<file path="src/rtl/mcu_el2_pkg.sv">
// rtl/mcu_el2_pkg.sv - shared state type and constants for the DCCM init controller
package mcu_el2_pkg;

    typedef enum logic [1:0] {
        IDLE   = 2'd0,
        INIT   = 2'd1,
        VERIFY = 2'd2,
        DONE   = 2'd3
    } mcu_el2_dccm_init_state_t;

    localparam logic [6:0] DCCM_INIT_ECC = 7'h00;

endpackage

</file>
<file path="src/rtl/mcu_el2_dccm_init_mux.sv">
// rtl/mcu_el2_dccm_init_mux.sv - per-bank SRAM port mux between core traffic and the init engine
module mcu_el2_dccm_init_mux #(
    parameter int AW = 10,
    parameter int DW = 32,
    parameter int EW = 7
) (
    input  logic          i_sel,
    input  logic          i_init_clken,
    input  logic          i_init_wren,
    input  logic [AW-1:0] i_init_addr,
    input  logic [EW-1:0] i_init_ecc,
    input  logic          i_core_clken,
    input  logic          i_core_wren,
    input  logic [AW-1:0] i_core_addr,
    input  logic [DW-1:0] i_core_wr_data,
    input  logic [EW-1:0] i_core_wr_ecc,
    output logic [DW-1:0] o_core_dout,
    output logic [EW-1:0] o_core_ecc,
    output logic          o_sram_clken,
    output logic          o_sram_wren,
    output logic [AW-1:0] o_sram_addr,
    output logic [DW-1:0] o_sram_wr_data,
    output logic [EW-1:0] o_sram_wr_ecc,
    input  logic [DW-1:0] i_sram_dout,
    input  logic [EW-1:0] i_sram_ecc
);

    // Init engine always writes zero data, so it needs no data input.
    assign o_sram_clken   = i_sel ? i_init_clken : i_core_clken;
    assign o_sram_wren    = i_sel ? i_init_wren  : i_core_wren;
    assign o_sram_addr    = i_sel ? i_init_addr  : i_core_addr;
    assign o_sram_wr_data = i_sel ? '0           : i_core_wr_data;
    assign o_sram_wr_ecc  = i_sel ? i_init_ecc   : i_core_wr_ecc;
    assign o_core_dout    = i_sel ? '0           : i_sram_dout;
    assign o_core_ecc     = i_sel ? '0           : i_sram_ecc;

endmodule

</file>
<file path="src/rtl/mcu_el2_dccm_init_ctrl.sv">
// rtl/mcu_el2_dccm_init_ctrl.sv - DCCM zero/ECC initialiser with core pass-through; MCU_DCCM_INIT_VERIFY_EN adds read-back verify
module mcu_el2_dccm_init_ctrl
    import mcu_el2_pkg::*;
#(
    parameter int               NUM_BANKS = 4,
    parameter int               BANK_AW   = 10,
    parameter int               DATA_W    = 32,
    parameter int               ECC_W     = 7,
    parameter logic [ECC_W-1:0] INIT_ECC  = DCCM_INIT_ECC,
    parameter bit               AUTO_INIT = 1'b1
) (
    input  logic                         i_clk,
    input  logic                         i_rst,
    input  logic                         i_init_req,
    output logic                         o_init_busy,
    output logic                         o_init_done,
    output logic                         o_init_err,
    output logic                         o_core_stall,
    input  logic [NUM_BANKS-1:0]         i_core_clken,
    input  logic [NUM_BANKS-1:0]         i_core_wren,
    input  logic [NUM_BANKS*BANK_AW-1:0] i_core_addr,
    input  logic [NUM_BANKS*DATA_W-1:0]  i_core_wr_data,
    input  logic [NUM_BANKS*ECC_W-1:0]   i_core_wr_ecc,
    output logic [NUM_BANKS*DATA_W-1:0]  o_core_dout,
    output logic [NUM_BANKS*ECC_W-1:0]   o_core_ecc,
    output logic [NUM_BANKS-1:0]         o_sram_clken,
    output logic [NUM_BANKS-1:0]         o_sram_wren,
    output logic [NUM_BANKS*BANK_AW-1:0] o_sram_addr,
    output logic [NUM_BANKS*DATA_W-1:0]  o_sram_wr_data,
    output logic [NUM_BANKS*ECC_W-1:0]   o_sram_wr_ecc,
    input  logic [NUM_BANKS*DATA_W-1:0]  i_sram_dout,
    input  logic [NUM_BANKS*ECC_W-1:0]   i_sram_ecc
);

    mcu_el2_dccm_init_state_t r_state, w_next;
    logic [BANK_AW-1:0]       r_cnt;
    logic                     w_busy;
    logic                     w_drain;
    logic                     w_init_clken;
    logic                     w_init_wren;

    assign w_busy       = (r_state == INIT) || (r_state == VERIFY);
    assign o_init_busy  = w_busy;
    assign o_core_stall = w_busy;
    assign o_init_done  = (r_state == DONE);

`ifdef MCU_DCCM_INIT_VERIFY_EN
    logic r_vld;
    logic r_err;
    logic w_mismatch;

    // The drain cycle is the only VERIFY cycle that sees a wrapped counter with read data pending.
    assign w_drain    = (r_state == VERIFY) && r_vld && (r_cnt == '0);
    assign w_mismatch = (i_sram_dout != '0) || (i_sram_ecc != {NUM_BANKS{INIT_ECC}});
    assign o_init_err = r_err;

    always_ff @(posedge i_clk or posedge i_rst) begin
        if (i_rst) begin
            r_vld <= 1'b0;
            r_err <= 1'b0;
        end else begin
            r_vld <= (r_state == VERIFY) && !w_drain;
            if (i_init_req && !w_busy)
                r_err <= 1'b0;
            else if (r_vld && w_mismatch)
                r_err <= 1'b1;
        end
    end
`else
    assign w_drain    = 1'b0;
    assign o_init_err = 1'b0;
`endif

    always_ff @(posedge i_clk or posedge i_rst) begin
        if (i_rst) begin
            r_state <= AUTO_INIT ? INIT : IDLE;
            r_cnt   <= '0;
        end else begin
            r_state <= w_next;
            if (w_busy && !w_drain)
                r_cnt <= r_cnt + 1'b1;
        end
    end

    always_comb begin
        w_next       = r_state;
        w_init_clken = 1'b0;
        w_init_wren  = 1'b0;
        case (r_state)
            IDLE, DONE: begin
                if (i_init_req)
                    w_next = INIT;
            end
            INIT: begin
                w_init_clken = 1'b1;
                w_init_wren  = 1'b1;
                if (r_cnt == '1)
`ifdef MCU_DCCM_INIT_VERIFY_EN
                    w_next = VERIFY;
`else
                    w_next = DONE;
`endif
            end
`ifdef MCU_DCCM_INIT_VERIFY_EN
            VERIFY: begin
                if (w_drain)
                    w_next = DONE;
                else
                    w_init_clken = 1'b1;
            end
`endif
            default: w_next = IDLE;
        endcase
    end

    for (genvar b = 0; b < NUM_BANKS; b++) begin : g_bank
        mcu_el2_dccm_init_mux #(
            .AW(BANK_AW),
            .DW(DATA_W),
            .EW(ECC_W)
        ) u_mux (
            .i_sel          (w_busy),
            .i_init_clken   (w_init_clken),
            .i_init_wren    (w_init_wren),
            .i_init_addr    (r_cnt),
            .i_init_ecc     (INIT_ECC),
            .i_core_clken   (i_core_clken[b]),
            .i_core_wren    (i_core_wren[b]),
            .i_core_addr    (i_core_addr[b*BANK_AW +: BANK_AW]),
            .i_core_wr_data (i_core_wr_data[b*DATA_W +: DATA_W]),
            .i_core_wr_ecc  (i_core_wr_ecc[b*ECC_W +: ECC_W]),
            .o_core_dout    (o_core_dout[b*DATA_W +: DATA_W]),
            .o_core_ecc     (o_core_ecc[b*ECC_W +: ECC_W]),
            .o_sram_clken   (o_sram_clken[b]),
            .o_sram_wren    (o_sram_wren[b]),
            .o_sram_addr    (o_sram_addr[b*BANK_AW +: BANK_AW]),
            .o_sram_wr_data (o_sram_wr_data[b*DATA_W +: DATA_W]),
            .o_sram_wr_ecc  (o_sram_wr_ecc[b*ECC_W +: ECC_W]),
            .i_sram_dout    (i_sram_dout[b*DATA_W +: DATA_W]),
            .i_sram_ecc     (i_sram_ecc[b*ECC_W +: ECC_W])
        );
    end

endmodule

</file>
<file path="config.mk">
export PLATFORM = asap7
export DESIGN_NAME = mcu_el2_dccm_init_ctrl
export DESIGN_NICKNAME = d
export VERILOG_FILES = /design/src/rtl/mcu_el2_pkg.sv /design/src/rtl/mcu_el2_dccm_init_mux.sv /design/src/rtl/mcu_el2_dccm_init_ctrl.sv
export SDC_FILE = /design/constraint.sdc
export NUM_CORES = 1
export LEC_CHECK = 0
export BUFFER_PORTS_ARGS = -buffer_cell BUFx2_ASAP7_75t_R
export CORE_AREA = 1 1 23.8 24
export CORNER = BC
export DETAILED_ROUTE_END_ITERATION = 8
export DIE_AREA = 0 0 24.8 25
export SLEW_MARGIN = 20
export SYNTH_ARGS = -nofsm -noshare
export SYNTH_HDL_FRONTEND = slang
export SYNTH_SLANG_ARGS = --single-unit
</file>
<file path="constraint.sdc">
# times in ps, capacitances in fF
create_clock -name i_clk -period 195 [get_ports i_clk]
set_clock_uncertainty 10 [all_clocks]
set_input_delay 29.25 -clock i_clk [delete_from_list [all_inputs] [get_ports i_clk]]
set_output_delay 29.25 -clock i_clk [all_outputs]
set_load 10 [all_outputs]
</file>
Yosys cells after proc, flatten, opt, wreduce, memory -nomap -nowiden --
Cells that the tools add are included. W data, S select, Z words.
Storage, ports and cells: bits in registers 12, input port bits 363, output and inout port bits 364, logic and storage cells 45
Cells by class: add/subtract/negate cells 1, equality and inequality tests 6, multiplexer cells 32, reductions and logical operators 4
Operators by type and width (count):
- $mux W32 | 8
- $mux W7 | 8
- $mux W10 | 4
- $add A10 B1 Y10 const B | 1
- $eq A10 B10 Y1 const B | 1
- $mux W1 | 9
- $eq A2 B2 Y1 const B | 2
- $mux W2 | 2
- $pmux W2 S2 | 1
- $eq A2 B1 Y1 const B | 1
- $logic_not A2 Y1 | 1
- $ne A2 B1 Y1 const B | 1
- $ne A2 B2 Y1 const B | 1
- $reduce_and A2 Y1 | 1
- $reduce_or A2 Y1 | 1
- $logic_or A1 B1 Y1 | 1

Logic depth before layout (Yosys ltp) --
Gate-level depths: netlist of run 1.
depth after elaboration 4, depth in mapped cells 5, mapped depth without buffers 3

Hierarchy --
A second synthesis of run 1 with hierarchy kept.
Second synthesis, totals: cells, all modules 544, area total of the unflattened synthesis 56.454 sq um
Modules (own cells, without submodules):
- mcu_el2_dccm_init_mux | times used 4, cells each 121, area an instance 11.839 sq um, seq. area each 0.000 sq um
- mcu_el2_dccm_init_ctrl | times used 1, cells each 60, area an instance 9.098 sq um, seq. area each 4.549 sq um

Worst setup path before layout of run 1 --
No wires, ideal clock.
path type flip-flop to output port, start register r_state[0], end output port o_init_busy, data arrival time 169.7 ps, data required time 155.8 ps, slack -13.9 ps, cell stages (with the launch flop) 5, cells stage by stage DFFASRHQNx1 XNOR2x1 BUFx3 INVx1 BUFx2
Between the ends: cells in the longest elaborated chain, start to end 2, elaborated cells between the ends (all ways) 3, those cells by class eq/ne: 2; reduce/logical: 1
Ends and longest elaborated chain:
- from (decl) | line mcu_el2_dccm_init_ctrl.sv:35 | mcu_el2_dccm_init_state_t r_state, w_next;
- from (signal assigned) | line mcu_el2_dccm_init_ctrl.sv:76 | r_state <= AUTO_INIT ? INIT : IDLE;
- from (signal assigned) | line mcu_el2_dccm_init_ctrl.sv:79 | r_state <= w_next;
- $eq A2 B1 Y1 / $eq A2 B2 Y1 (equally long branches) | line mcu_el2_dccm_init_ctrl.sv:42 | assign w_busy = (r_state == INIT) || (r_state == VERIFY);
- $logic_or A1 B1 Y1 (*) | line mcu_el2_dccm_init_ctrl.sv:42
- to (decl) | line mcu_el2_dccm_init_ctrl.sv:15 | output logic o_init_busy,
Every way passes the cells marked *; elsewhere a longest branch is shown, timed or not.

Final worst setup path of run 1 --
start register r_state[1], end output port o_core_dout[77]
Between the ends: cells in the longest elaborated chain, start to end 3, elaborated cells between the ends (all ways) 4, those cells by class eq/ne: 2; mux: 1; reduce/logical: 1
Ends and longest elaborated chain:
- $eq A2 B1 Y1 / $eq A2 B2 Y1 (equally long branches) | line mcu_el2_dccm_init_ctrl.sv:42
- $logic_or A1 B1 Y1 (*) | line mcu_el2_dccm_init_ctrl.sv:42
- $mux W32 (*) | line mcu_el2_dccm_init_mux.sv:34 | assign o_core_dout = i_sel ? '0 : i_sram_dout;
- to (decl) | line mcu_el2_dccm_init_ctrl.sv:24 | output logic [NUM_BANKS*DATA_W-1:0] o_core_dout,
Marks and branches as above.

==> reports/metrics.yaml, run 1 <==
global_route:
  overflow: 0
  grt_use_m2_pct: 11.7
  top_usage_layer: "M3"
  grt_pass1_wl_mm: 5.10
  use_m3_pct: 12.3
  grt_pass1_vias: 8174
  grt.total_usage_pct: 6.73
  grtUsagem4_pct: 5.42
  grt_max_degree: 34
hold_path:
  hold_class: "in2async"
finish:
  drive_gt1_share_pct: 96.0
  area_growth_pct: 173
  layout_common_cells: "BUFx2 (476), AND2x4 (280), BUFx4f (97), BUFx3 (83), BUFx12f (67)"
  multi_input_area_um2: 53.3
  fin_nets: 1582
  fin_cells: 1386
  seq_area_um2: 4.55
  postLayoutCoreUtil_pct: 28.1
  final_common_cell: "BUFx2"
  stdcell_area_um2: 145
  num-fill-cells: 2081
  diodes: 0
timing:
  period_minus_slack_ps: 248
  timing.final.crit_share_pct: 127
  setup_viol: 365
  fin_ws_ps: -52.5
  drv_slew: 0
  rsz0062_at_grt: "yes"
  relSlewSlack_pct: 75.0
  max_freq_mhz: 4040
  hold_viol: 0
  worst_pin_slew_ps: 80.1
route:
  drt_iter0_markers: 85
  drt-total-wl_mm: 3.85
  avgRoutedWirePerCell_um: 2.78
  viasPerCell: 5.78
  drt_pass1_iterations: 4
  ant_nets: 0
  drc_errors: 0
  vias: 8009
worst_setup_path:
  worst_setup_path_start_kind: "register"
  rr_startpoint: "r_state[1]"
  critical_path.max_stage_delay_ps: 44
  path_common_cell: "BUFx6f"
  crit_path_max_fanout: 9
  arrival_ps: 208
  cp-end-kind: "output port"
  r2r_slack_ps: -4
  r2r-end: "r_cnt[3]"
  crit_type: "reg2out"
  slowest_stage: "DFFASRHQNx1"
  crit_required_ps: 156
  startpoint: "r_state[1]"
  reg2regPathDepth: 5
  cp_cell_sequence: "XNOR2x2, BUFx6f, BUFx12f, BUFx6f, AND2x4, BUFx4f"
  endpoint: "o_core_dout[77]"
synth:
  yosysWarnings: 1
  synth-simple-area-share_pct: 66.8
  netlist_instances: 467
  ys_top_cells_by_area: "AND2x2 (37%), AND2x4 (25%), DFFASRHQNx1 (8.6%)"
  syn-cell-area_um2: 52.9
  yosysTopAreaCell: "AND2x2"
  seq_area_frac_synth_pct: 8.59
  synth_compound_area_share_pct: 7.00
  syn_area_per_cell_um2: 0.113
  synth.top_cell.area_share_pct: 36.8
  synthAdderAreaFrac_pct: 1.98
  synth_comb_area_leader: "simple AND/OR/NAND/NOR gates"
  ys_ff_latch: 12
  ys_types: 22
  synth_xor_area_share_pct: 3.06
die:
  io_pins: 727
  start_util_pct: 10.3
  dieArea_um2: 620
  chipHeight_um: 25
  die_w_um: 24.8
  floorplan.rows: 84
  core_um2: 516
outcome:
  violations: "negative setup slack"
  outcome: "finished with violations"
cts:
  cts_tree: "done"
  clock-sinks: 12
  clk_pin_slew_ps: 9
  cts-root-buf: "BUFx8"
  cts_max_level: 1
  numCtsBuffers: 3
  cts_buffer_depth: 2
  insertion_delay_ps: 33
power:
  peakVddDrop_uv: 5860
  p_switching_mw: 0.714
  p_seq_share_pct: 11.4
  switching_share_pct: 50.2
  power_frac_comb_pct: 79.6
  internal_power_mw: 0.710
  powerDensity_mw_per_mm2: 9840
  p_clk_share_pct: 9.0
  fin_total_pwr_mw: 1.42
  power_leakage_nw: 144
place:
  dp.cells: 1375
  dp_hpwl_mm: 3.37
  port_buffers: 725
  gp_congestion: 0.725
  place_area_um2: 123
job:
  drv_cap: 0
==> power groups by stage <==
stage | sequential [mW] | clock, mW | combinational [mW]
finish | 0.162 | 0.128 | 1.13
floorplan | 0.174 | 0 | 0.668
global placement | 0.164 | 0 | 1.05
detailed placement | 0.164 | 0 | 1.05
CTS | 0.163 | 0.128 | 1.12
global route | 0.165 | 0.133 | 1.16
==> layer usage <==
layer,wire [µm],vias to the layer above
M7,0,-
M1,-,2901
M4,683,449
M6,10,6
M3,1550,949
M2,1130,3700
M5,484,4
==> per-stage QoR <==
| stage | setup TNS (ps) | setup WS (ps) | hold slack, ps |
|---|---|---|---|
| finish | -16920 | -52.5 | 2.96 |
| global route | -19773 | -60.2 | 4.06 |
| CTS | -17114 | -51.9 | 3.80 |
| detailed placement | -5722 | -27.0 | 34.9 |
| global placement | -5479 | -26.4 | 35.0 |
| floorplan | -86.0 | -9.31 | 20.8 |
==> timing repair <==
| item | in CTS | in global routing |
|---|---|---|
| gates cloned | 2 | 2 |
| hold buffers | 1 | 0 |
| endpoints found under the setup margin | 366 | 369 |
| pin swaps | 1 | 8 |
| gates resized for setup | 475 | 147 |
| endpoints found under the hold margin | 1 | 0 |
| setup buffers | 1 | 1 |
==> synthesized netlist by cell type (all sizes together) <==
library cell and n:
OR3 6, NOR2 11, TIEHI 1, DFFASRHQN 12, XNOR2 3, AO21 41, XOR2 7, AND2 313
OR5 2, TIELO 1, MAJ 8, INV 4, NAND2 1, OR4 4, OAI21 1, BUF 52
==> flip-flops by register name (all words and copies together) (netlist names) <==
signal and cells:
r_state 2, r_cnt 10
==> how the worst min path moves through the flow <==
stage	endpoint	slack, ps	depth (start not counted)
3_3_place_gp	r_state[0]	35	2
3_5_place_dp	r_state[0]	35	2
4_1_cts	r_cnt[9]	4	2
2_1_floorplan	r_cnt[0]	21	1
6_report	r_state[1]	3	2
5_1_grt	r_state[1]	4	2
==> worst max-delay path: cells and delay by family, from the launching register on <==
kind | cells | cell delay [ps]
buffers and inverters | 4 | 71
and+or+nand+nor | 1 | 15
DFF | 1 | 44
xor gates and xnor gates | 1 | 35
==> layout make-up <==
| cell class | count | share of cell area, % |
|---|---|---|
| tap | 168 | 3.39 |
| timing repair buffer | 788 | 55.6 |
| multi-input combinational | 397 | 36.9 |
| clock buffer | 4 | 0.484 |
| tie | 13 | 0.393 |
| inverter | 4 | 0.131 |
| sequential | 12 | 3.14 |
==> cells by family (layout without fill, tap and decap cells) <==
| group | after synthesis | in the layout |
|---|---|---|
| AND/OR/NAND/NOR | 337 | 337 |
| buffers and inverters | 56 | 796 |
| AO/OA/AOI/OAI | 42 | 42 |
| flip-flops | 12 | 12 |
| XOR/XNOR | 10 | 10 |
| adder cells (fa/ha/maj) | 8 | 8 |
| other | 2 | 13 |
No activity file was read; power rests on OpenSTA's default activity.
==> run 2: changes to the inputs <==
--- a/config.mk
+++ b/config.mk
@@ -6,10 +6,10 @@
 export NUM_CORES = 1
 export LEC_CHECK = 0
 export BUFFER_PORTS_ARGS = -buffer_cell BUFx2_ASAP7_75t_R
-export CORE_AREA = 1 1 23.8 24
+export CORE_AREA = 1 1 23.6 23.8
 export CORNER = BC
 export DETAILED_ROUTE_END_ITERATION = 8
-export DIE_AREA = 0 0 24.8 25
+export DIE_AREA = 0 0 24.6 24.8
 export SLEW_MARGIN = 20
 export SYNTH_ARGS = -nofsm -noshare
 export SYNTH_HDL_FRONTEND = slang
==> constraint.sdc (replaced) <==
# times in ps, capacitances in fF
create_clock -name i_clk -period 203 [get_ports i_clk]
set_clock_uncertainty 10 [all_clocks]
set_input_delay 30.45 -clock i_clk [delete_from_list [all_inputs] [get_ports i_clk]]
set_output_delay 30.45 -clock i_clk [all_outputs]
set_load 10 [all_outputs]
==> run 2 against run 1 <==
  * Sequential power is 5% lower
  * Clock-buffer cell count unchanged
  * Register-to-register slack worse by 4 ps
  * Routed wire length grew 0.57%
  * Utilization is 2.1 points lower
  * Largest power group unchanged
  * Sequential cell count unchanged
  * The flow still finishes with violations (negative setup slack)
  * Final cell count is essentially flat
==> reports/metrics.yaml, run 2 (synthesized netlist as in run 1, its figures left out) <==
route:
  ant_nets: 0  # unchanged
  drc_errors: 0  # unchanged
  vias: 8012  # +0.037%
  wl_m3_mm: 1.46  # -5.5%
  drt_pass1_iterations: 3  # -1
  drt-total-wl_mm: 3.88  # +0.57%
  dr_wl_m4_um: 629  # -7.9%
  avgRoutedWirePerCell_um: 2.79  # +0.50%
  drt-m2-wl_mm: 1.37  # +22%
  viasPerCell: 5.78  # about the same
  drt_iter0_markers: 82  # -3.5%
worst_setup_path:
  worst_setup_path_start_kind: "register"
  r2r_slack_ps: -8  # -4 ps
  arrival_ps: 232  # +24 ps
  path_common_cell: "BUFx3"
  slowest_stage: "DFFASRHQNx1"
  crit_type: "reg2out"
  rr_startpoint: "r_state[1]"
  cpLargestDelayFamily: "buffers and inverters"
  crit_buf_inv: 5  # +1
  cp-end-kind: "output port"
  critical_path.max_stage_delay_ps: 43  # about the same
  crit_path_max_fanout: 36  # +27
  reg2regPathDepth: 5  # unchanged
  cp_cell_sequence: "XNOR2x2, BUFx3, BUFx16f, BUFx3, BUFx12f, AND2x2, BUFx4f"
  r2r-end: "r_cnt[3]"
  crit_required_ps: 163  # +7 ps
finish:
  fin_nets: 1583  # +0.063%
  num-fill-cells: 2034  # -2.3%
  postLayoutCoreUtil_pct: 26.0  # -2.1 points
  area_growth_pct: 152
  final_common_cell: "BUFx2"
  biggestRegsByFlops: "r_cnt: 10 flops, r_state: 2 flops"
  regMostFlops: "r_cnt"
  multi_input_area_um2: 43.9  # -18%
  drive_gt1_share_pct: 93.4  # -2.5 points
  seq_area_um2: 4.55  # unchanged
  largest_reg_flops: 10  # unchanged
  layout_common_cells: "BUFx2 (493), AND2x2 (187), AND2x4 (126), BUFx6f (110), BUFx3 (101)"
  diodes: 0  # unchanged
  fin_cells: 1387  # +0.072%
place:
  dp_hpwl_mm: 3.26  # -3.3%
  gp_congestion: 0.672  # -7.3%
  dp_slack_ps: -18.0  # +8.97 ps
  port_buffers: 725  # unchanged
  dp.cells: 1348  # -2.0%
global_route:
  grt.total_usage_pct: 6.57  # -0.15 points
  grt_pass1_vias: 7494  # -8.3%
  grt_pass1_wl_mm: 4.86  # -4.6%
  use_m3_pct: 10.8  # -1.5 points
  overflow: 0  # unchanged
  top_usage_layer: "M2"
  grt_max_degree: 40  # +18%
  grt_use_m2_pct: 12.9  # +1.2 points
  grtUsagem4_pct: 5.47  # +0.056 points
timing:
  worst_pin_slew_ps: 83.2  # +3.09 ps
  rsz0062_at_grt: "yes"
  relSlewSlack_pct: 74.0  # -0.96 points
  period_minus_slack_ps: 273
  timing.final.crit_share_pct: 134
  hold_viol: 0  # unchanged
  setup_viol: 366  # +0.27%
  finalSetupTns_ps: -18692  # -1772 ps
  max_freq_mhz: 3670
  drv_slew: 0  # unchanged
  fin_ws_ps: -69.8  # -17.3 ps
die:
  floorplan.rows: 84  # unchanged
  chipHeight_um: 24.8  # -0.80%
  dieArea_um2: 610  # -1.6%
  io_pins: 727  # unchanged
  core_um2: 512  # -0.71%
  start_util_pct: 10.3  # +0.074 points
  die_w_um: 24.6  # -0.81%
power:
  fin_total_pwr_mw: 1.36  # -4.2%
  peakVddDrop_uv: 3040  # -48%
  powerDensity_mw_per_mm2: 10200  # +4.1%
  power_leakage_nw: 128  # -11%
cts:
  clock-sinks: 12  # unchanged
  cts-root-buf: "BUFx8"
  numCtsBuffers: 3  # unchanged
  insertion_delay_ps: 34  # about the same
  clk_pin_slew_ps: 9  # about the same
  cts_tree: "done"
  cts_max_level: 1  # unchanged
  cts_buffer_depth: 2  # unchanged
hold_path:
  worstHoldEndpoint: "r_state[0]"
  hold_class: "in2reg"
  min_path_cells: 2
  min-delay-start: "i_init_req"
job:
  drv_cap: 0  # unchanged
outcome:
  outcome: "finished with violations"
  violations: "negative setup slack"
==> run 2: metrics by stage <==
step	hold slack [ps]	area [µm²]
2_1_floorplan	22.0	53.5
3_3_place_gp	37.3	109
3_5_place_dp	37.6	109
4_1_cts	0.0175	114
5_1_grt	1.05	133
6_report	0.999	133
==> run 2: how the worst max path moves through the flow <==
| stage | start | to | cells past startpoint |
|---|---|---|---|
| final | r_state[1] | o_core_dout[88] | 7 |
| after global routing | r_state[1] | o_sram_addr[25] | 7 |
| after CTS | r_state[1] | o_sram_wr_data[82] | 5 |
| after detailed placement | r_state[1] | o_sram_wr_data[53] | 5 |
| after global placement | r_state[1] | o_sram_wr_data[16] | 5 |
| after floorplan | r_state[0] | o_sram_addr[11] | 5 |
==> run 2: timing repair <==
action	CTS	global route
hold buffers	0	0
setup buffers	0	23
setup endpoints to repair	363	364
resized for setup	192	447
cloned	0	15
endpoints found under the hold margin	0	0
pin swaps	0	8
==> run 2: final cells by class <==
| type | count | area share (%) |
|---|---|---|
| flip-flops and latches | 12 | 3.42 |
| clock buffers | 4 | 0.526 |
| well taps | 168 | 3.68 |
| tie cells | 13 | 0.427 |
| multi-input cells | 397 | 33.0 |
| inverters | 4 | 0.142 |
| repair buffers | 789 | 58.8 |
==> run 2: metal layers <==
layer	up-vias	share of wire [%]
M1	2903	-
M5	0	11
M6	0	0
M3	919	38
M2	3780	35
M7	-	0
M4	410	16
==> run 2: power by group <==
group          leakage, nW  internal (mW)  switching (mW)
Combinational          126          0.455           0.633
Sequential            1.35          0.118          0.0358
Clock                0.609         0.0886          0.0332
==> run 3: changes to the inputs <==
--- a/config.mk
+++ b/config.mk
@@ -10,6 +10,7 @@
 export CORNER = BC
 export DETAILED_ROUTE_END_ITERATION = 8
 export DIE_AREA = 0 0 24.6 24.8
+export SETUP_SLACK_MARGIN = 2.0
 export SLEW_MARGIN = 20
 export SYNTH_ARGS = -nofsm -noshare
 export SYNTH_HDL_FRONTEND = slang
==> run 3 against run 2 <==
  * The flow still finishes with violations (negative setup slack)
  * Clock-buffer cell count stayed put
  * Fmax increased by 8.1%
  * Power about the same
  * Routed wire length is 6.8% lower
  * Combinational power about the same
  * Critical path depth is 2 lower
  * Setup slack better by 20 ps
==> reports/metrics.yaml, run 3 (synthesized netlist as in run 1, its figures left out) <==
global_route:
  grt_pass1_vias: 7716  # +3.0%
  overflow: 0  # unchanged
  grt_max_degree: 34  # -15%
  grt_pass1_wl_mm: 4.87  # +0.19%
  grt.total_usage_pct: 6.60  # +0.023 points
die:
  die_w_um: 24.6  # unchanged
  dieArea_um2: 610  # unchanged
  floorplan.rows: 84  # unchanged
  chipHeight_um: 24.8  # unchanged
  core_um2: 512  # unchanged
  start_util_pct: 10.3  # unchanged
  io_pins: 727  # unchanged
cts:
  clock-sinks: 12  # unchanged
  clk_pin_slew_ps: 9  # about the same
  numCtsBuffers: 3  # unchanged
  insertion_delay_ps: 33  # about the same
  cts_tree: "done"
  cts-root-buf: "BUFx8"
  cts_max_level: 1  # unchanged
  cts_buffer_depth: 2  # unchanged
hold_path:
  worstHoldEndpoint: "r_state[0]"
  min_path_cells: 2  # unchanged
  hold_class: "in2reg"
  min-delay-start: "i_init_req"
timing:
  setup_viol: 363  # -0.82%
  drv_slew: 0  # unchanged
  timing.final.crit_share_pct: 124  # -10 points
  hold_viol: 0  # unchanged
  rsz0062_at_grt: "yes"
  max_freq_mhz: 3960  # +8.1%
  fin_ws_ps: -49.4  # +20.4 ps
  finalSetupTns_ps: -15000  # +3693 ps
  period_minus_slack_ps: 252  # -20.4 ps
  worst_pin_slew_ps: 82.2  # -0.976 ps
  relSlewSlack_pct: 74.3  # +0.30 points
finish:
  diodes: 0  # unchanged
  num-fill-cells: 2137  # +5.1%
  postLayoutCoreUtil_pct: 23.0  # -3.0 points
  final_common_cell: "BUFx2"
  layout_common_cells: "BUFx2 (506), AND2x2 (221), BUFx3 (208), AND2x4 (92), AO21x2 (32)"
  fin_nets: 1566  # -1.1%
  area_growth_pct: 123
  stdcell_area_um2: 118  # -11%
  biggestRegsByFlops: "r_cnt: 10 flops, r_state: 2 flops"
  largest_reg_flops: 10  # unchanged
  drive_gt1_share_pct: 95.6  # +2.2 points
  regMostFlops: "r_cnt"
worst_setup_path:
  crit_path_max_fanout: 14  # -61%
  critical_path.max_stage_delay_ps: 44  # about the same
  rr_startpoint: "r_state[0]"
  slowest_stage: "DFFASRHQNx1"
  worst_setup_path_start_kind: "register"
  cp-end-kind: "output port"
  crit_type: "reg2out"
  r2r_slack_ps: -2  # +6 ps
  cp_cell_sequence: "XNOR2x2, BUFx6f, BUFx3, AND2x2, BUFx2"
  arrival_ps: 212  # -20 ps
  reg2regPathDepth: 5  # unchanged
  crit_required_ps: 163  # about the same
  r2r-end: "r_cnt[3]"
route:
  wl_m3_mm: 1.36  # -6.8%
  vias: 7791  # -2.8%
  drt_iter0_markers: 94  # +15%
  drt_pass1_iterations: 4  # +1
  avgRoutedWirePerCell_um: 2.64  # -5.7%
  drt-total-wl_mm: 3.61  # -6.8%
  drc_errors: 0  # unchanged
  drt-m2-wl_mm: 1.13  # -18%
  dr_wl_m4_um: 689  # +9.5%
  ant_nets: 0  # unchanged
  top_layer_used: "M5"
  viasPerCell: 5.69  # -1.6%
power:
  power_leakage_nw: 102  # -20%
  peakVddDrop_uv: 2310  # -24%
  fin_total_pwr_mw: 1.36  # about the same
  powerDensity_mw_per_mm2: 11600  # +13%
place:
  place_area_um2: 109  # +0.54%
  port_buffers: 725  # unchanged
  dp_hpwl_mm: 3.29  # +1.0%
  gp_congestion: 0.674  # +0.33%
outcome:
  violations: "negative setup slack"
  outcome: "finished with violations"
job:
  drv_cap: 0  # unchanged
-- run 3: cell count changes in the layout (fill, tap and decap cells not counted), moves of 2 or more --
| cell | change |
|---|---|
| BUFx6f | -89 |
| BUFx3 | +107 |
| AND2x2 | +34 |
| BUFx4f | -13 |
| BUFx2 | +13 |
| BUFx16f | -2 |
| AND2x4 | -34 |
| AO21x1 | -28 |
| AO21x2 | +28 |
| BUFx12f | -32 |
-- run 3: final cells by class --
class / instances / area, µm² / share of cell area, %
repair buffers: 772 / 64.6 / 54.8
inverters: 4 / 0.190 / 0.161
tie cells: 13 / 0.569 / 0.482
well taps: 168 / 4.90 / 4.16
multi-input cells: 397 / 42.3 / 35.9
clock buffers: 4 / 0.700 / 0.594
flip-flops and latches: 12 / 4.55 / 3.86
-- run 3: worst max path at each step --
stage | startpoint | endpoint | depth (start not counted)
after detailed placement | r_state[1] | o_sram_addr[2] | 6
final | r_state[0] | o_sram_wr_data[48] | 5
after global routing | r_state[0] | o_sram_addr[22] | 6
after global placement | r_state[1] | o_sram_addr[6] | 5
after floorplan | r_state[0] | o_sram_addr[11] | 5
after CTS | r_state[1] | o_sram_addr[1] | 6
-- run 3: critical path: cells and delay by family, from the launching register on --
family                 cells  cell delay, ps
buffers and inverters      3              70
flip-flops                 1              44
XOR/XNOR                   1              36
AND/OR/NAND/NOR            1              18
-- run 3: metal layers --
| metal | vias to the layer above | GRT usage (%) |
|---|---|---|
| M1 | 2869 | - |
| M3 | 1017 | 11.2 |
| M7 | - | 0 |
| M2 | 3522 | 12.0 |
| M5 | 0 | 4.06 |
| M4 | 383 | 5.71 |
| M6 | 0 | 0 |
-- run 3: through the flow --
stage	worst slack, ps	instances	hold WS, ps
after detailed placement	-15.7	1352	36.7
after floorplan	-2.51	478	22.0
final	-49.4	1370	1.35
after CTS	-47.2	1356	0.849
after global placement	-15.2	1352	36.1
after global routing	-55.0	1370	1.25
-- run 3: what timing repair did --
item	4_1_cts	5_1_grt
hold buffers	0	0
gates resized for setup	136	155
cloned	0	4
pin swaps	0	1
setup buffers	0	10
endpoints found under the hold margin	0	0
setup endpoints to repair	363	363
-- run 3: report_power, final --
group	internal (mW)	switching (mW)	leakage, nW
Combinational	0.476	0.609	100
Sequential	0.118	0.0387	1.35
Clock	0.0886	0.0329	0.609
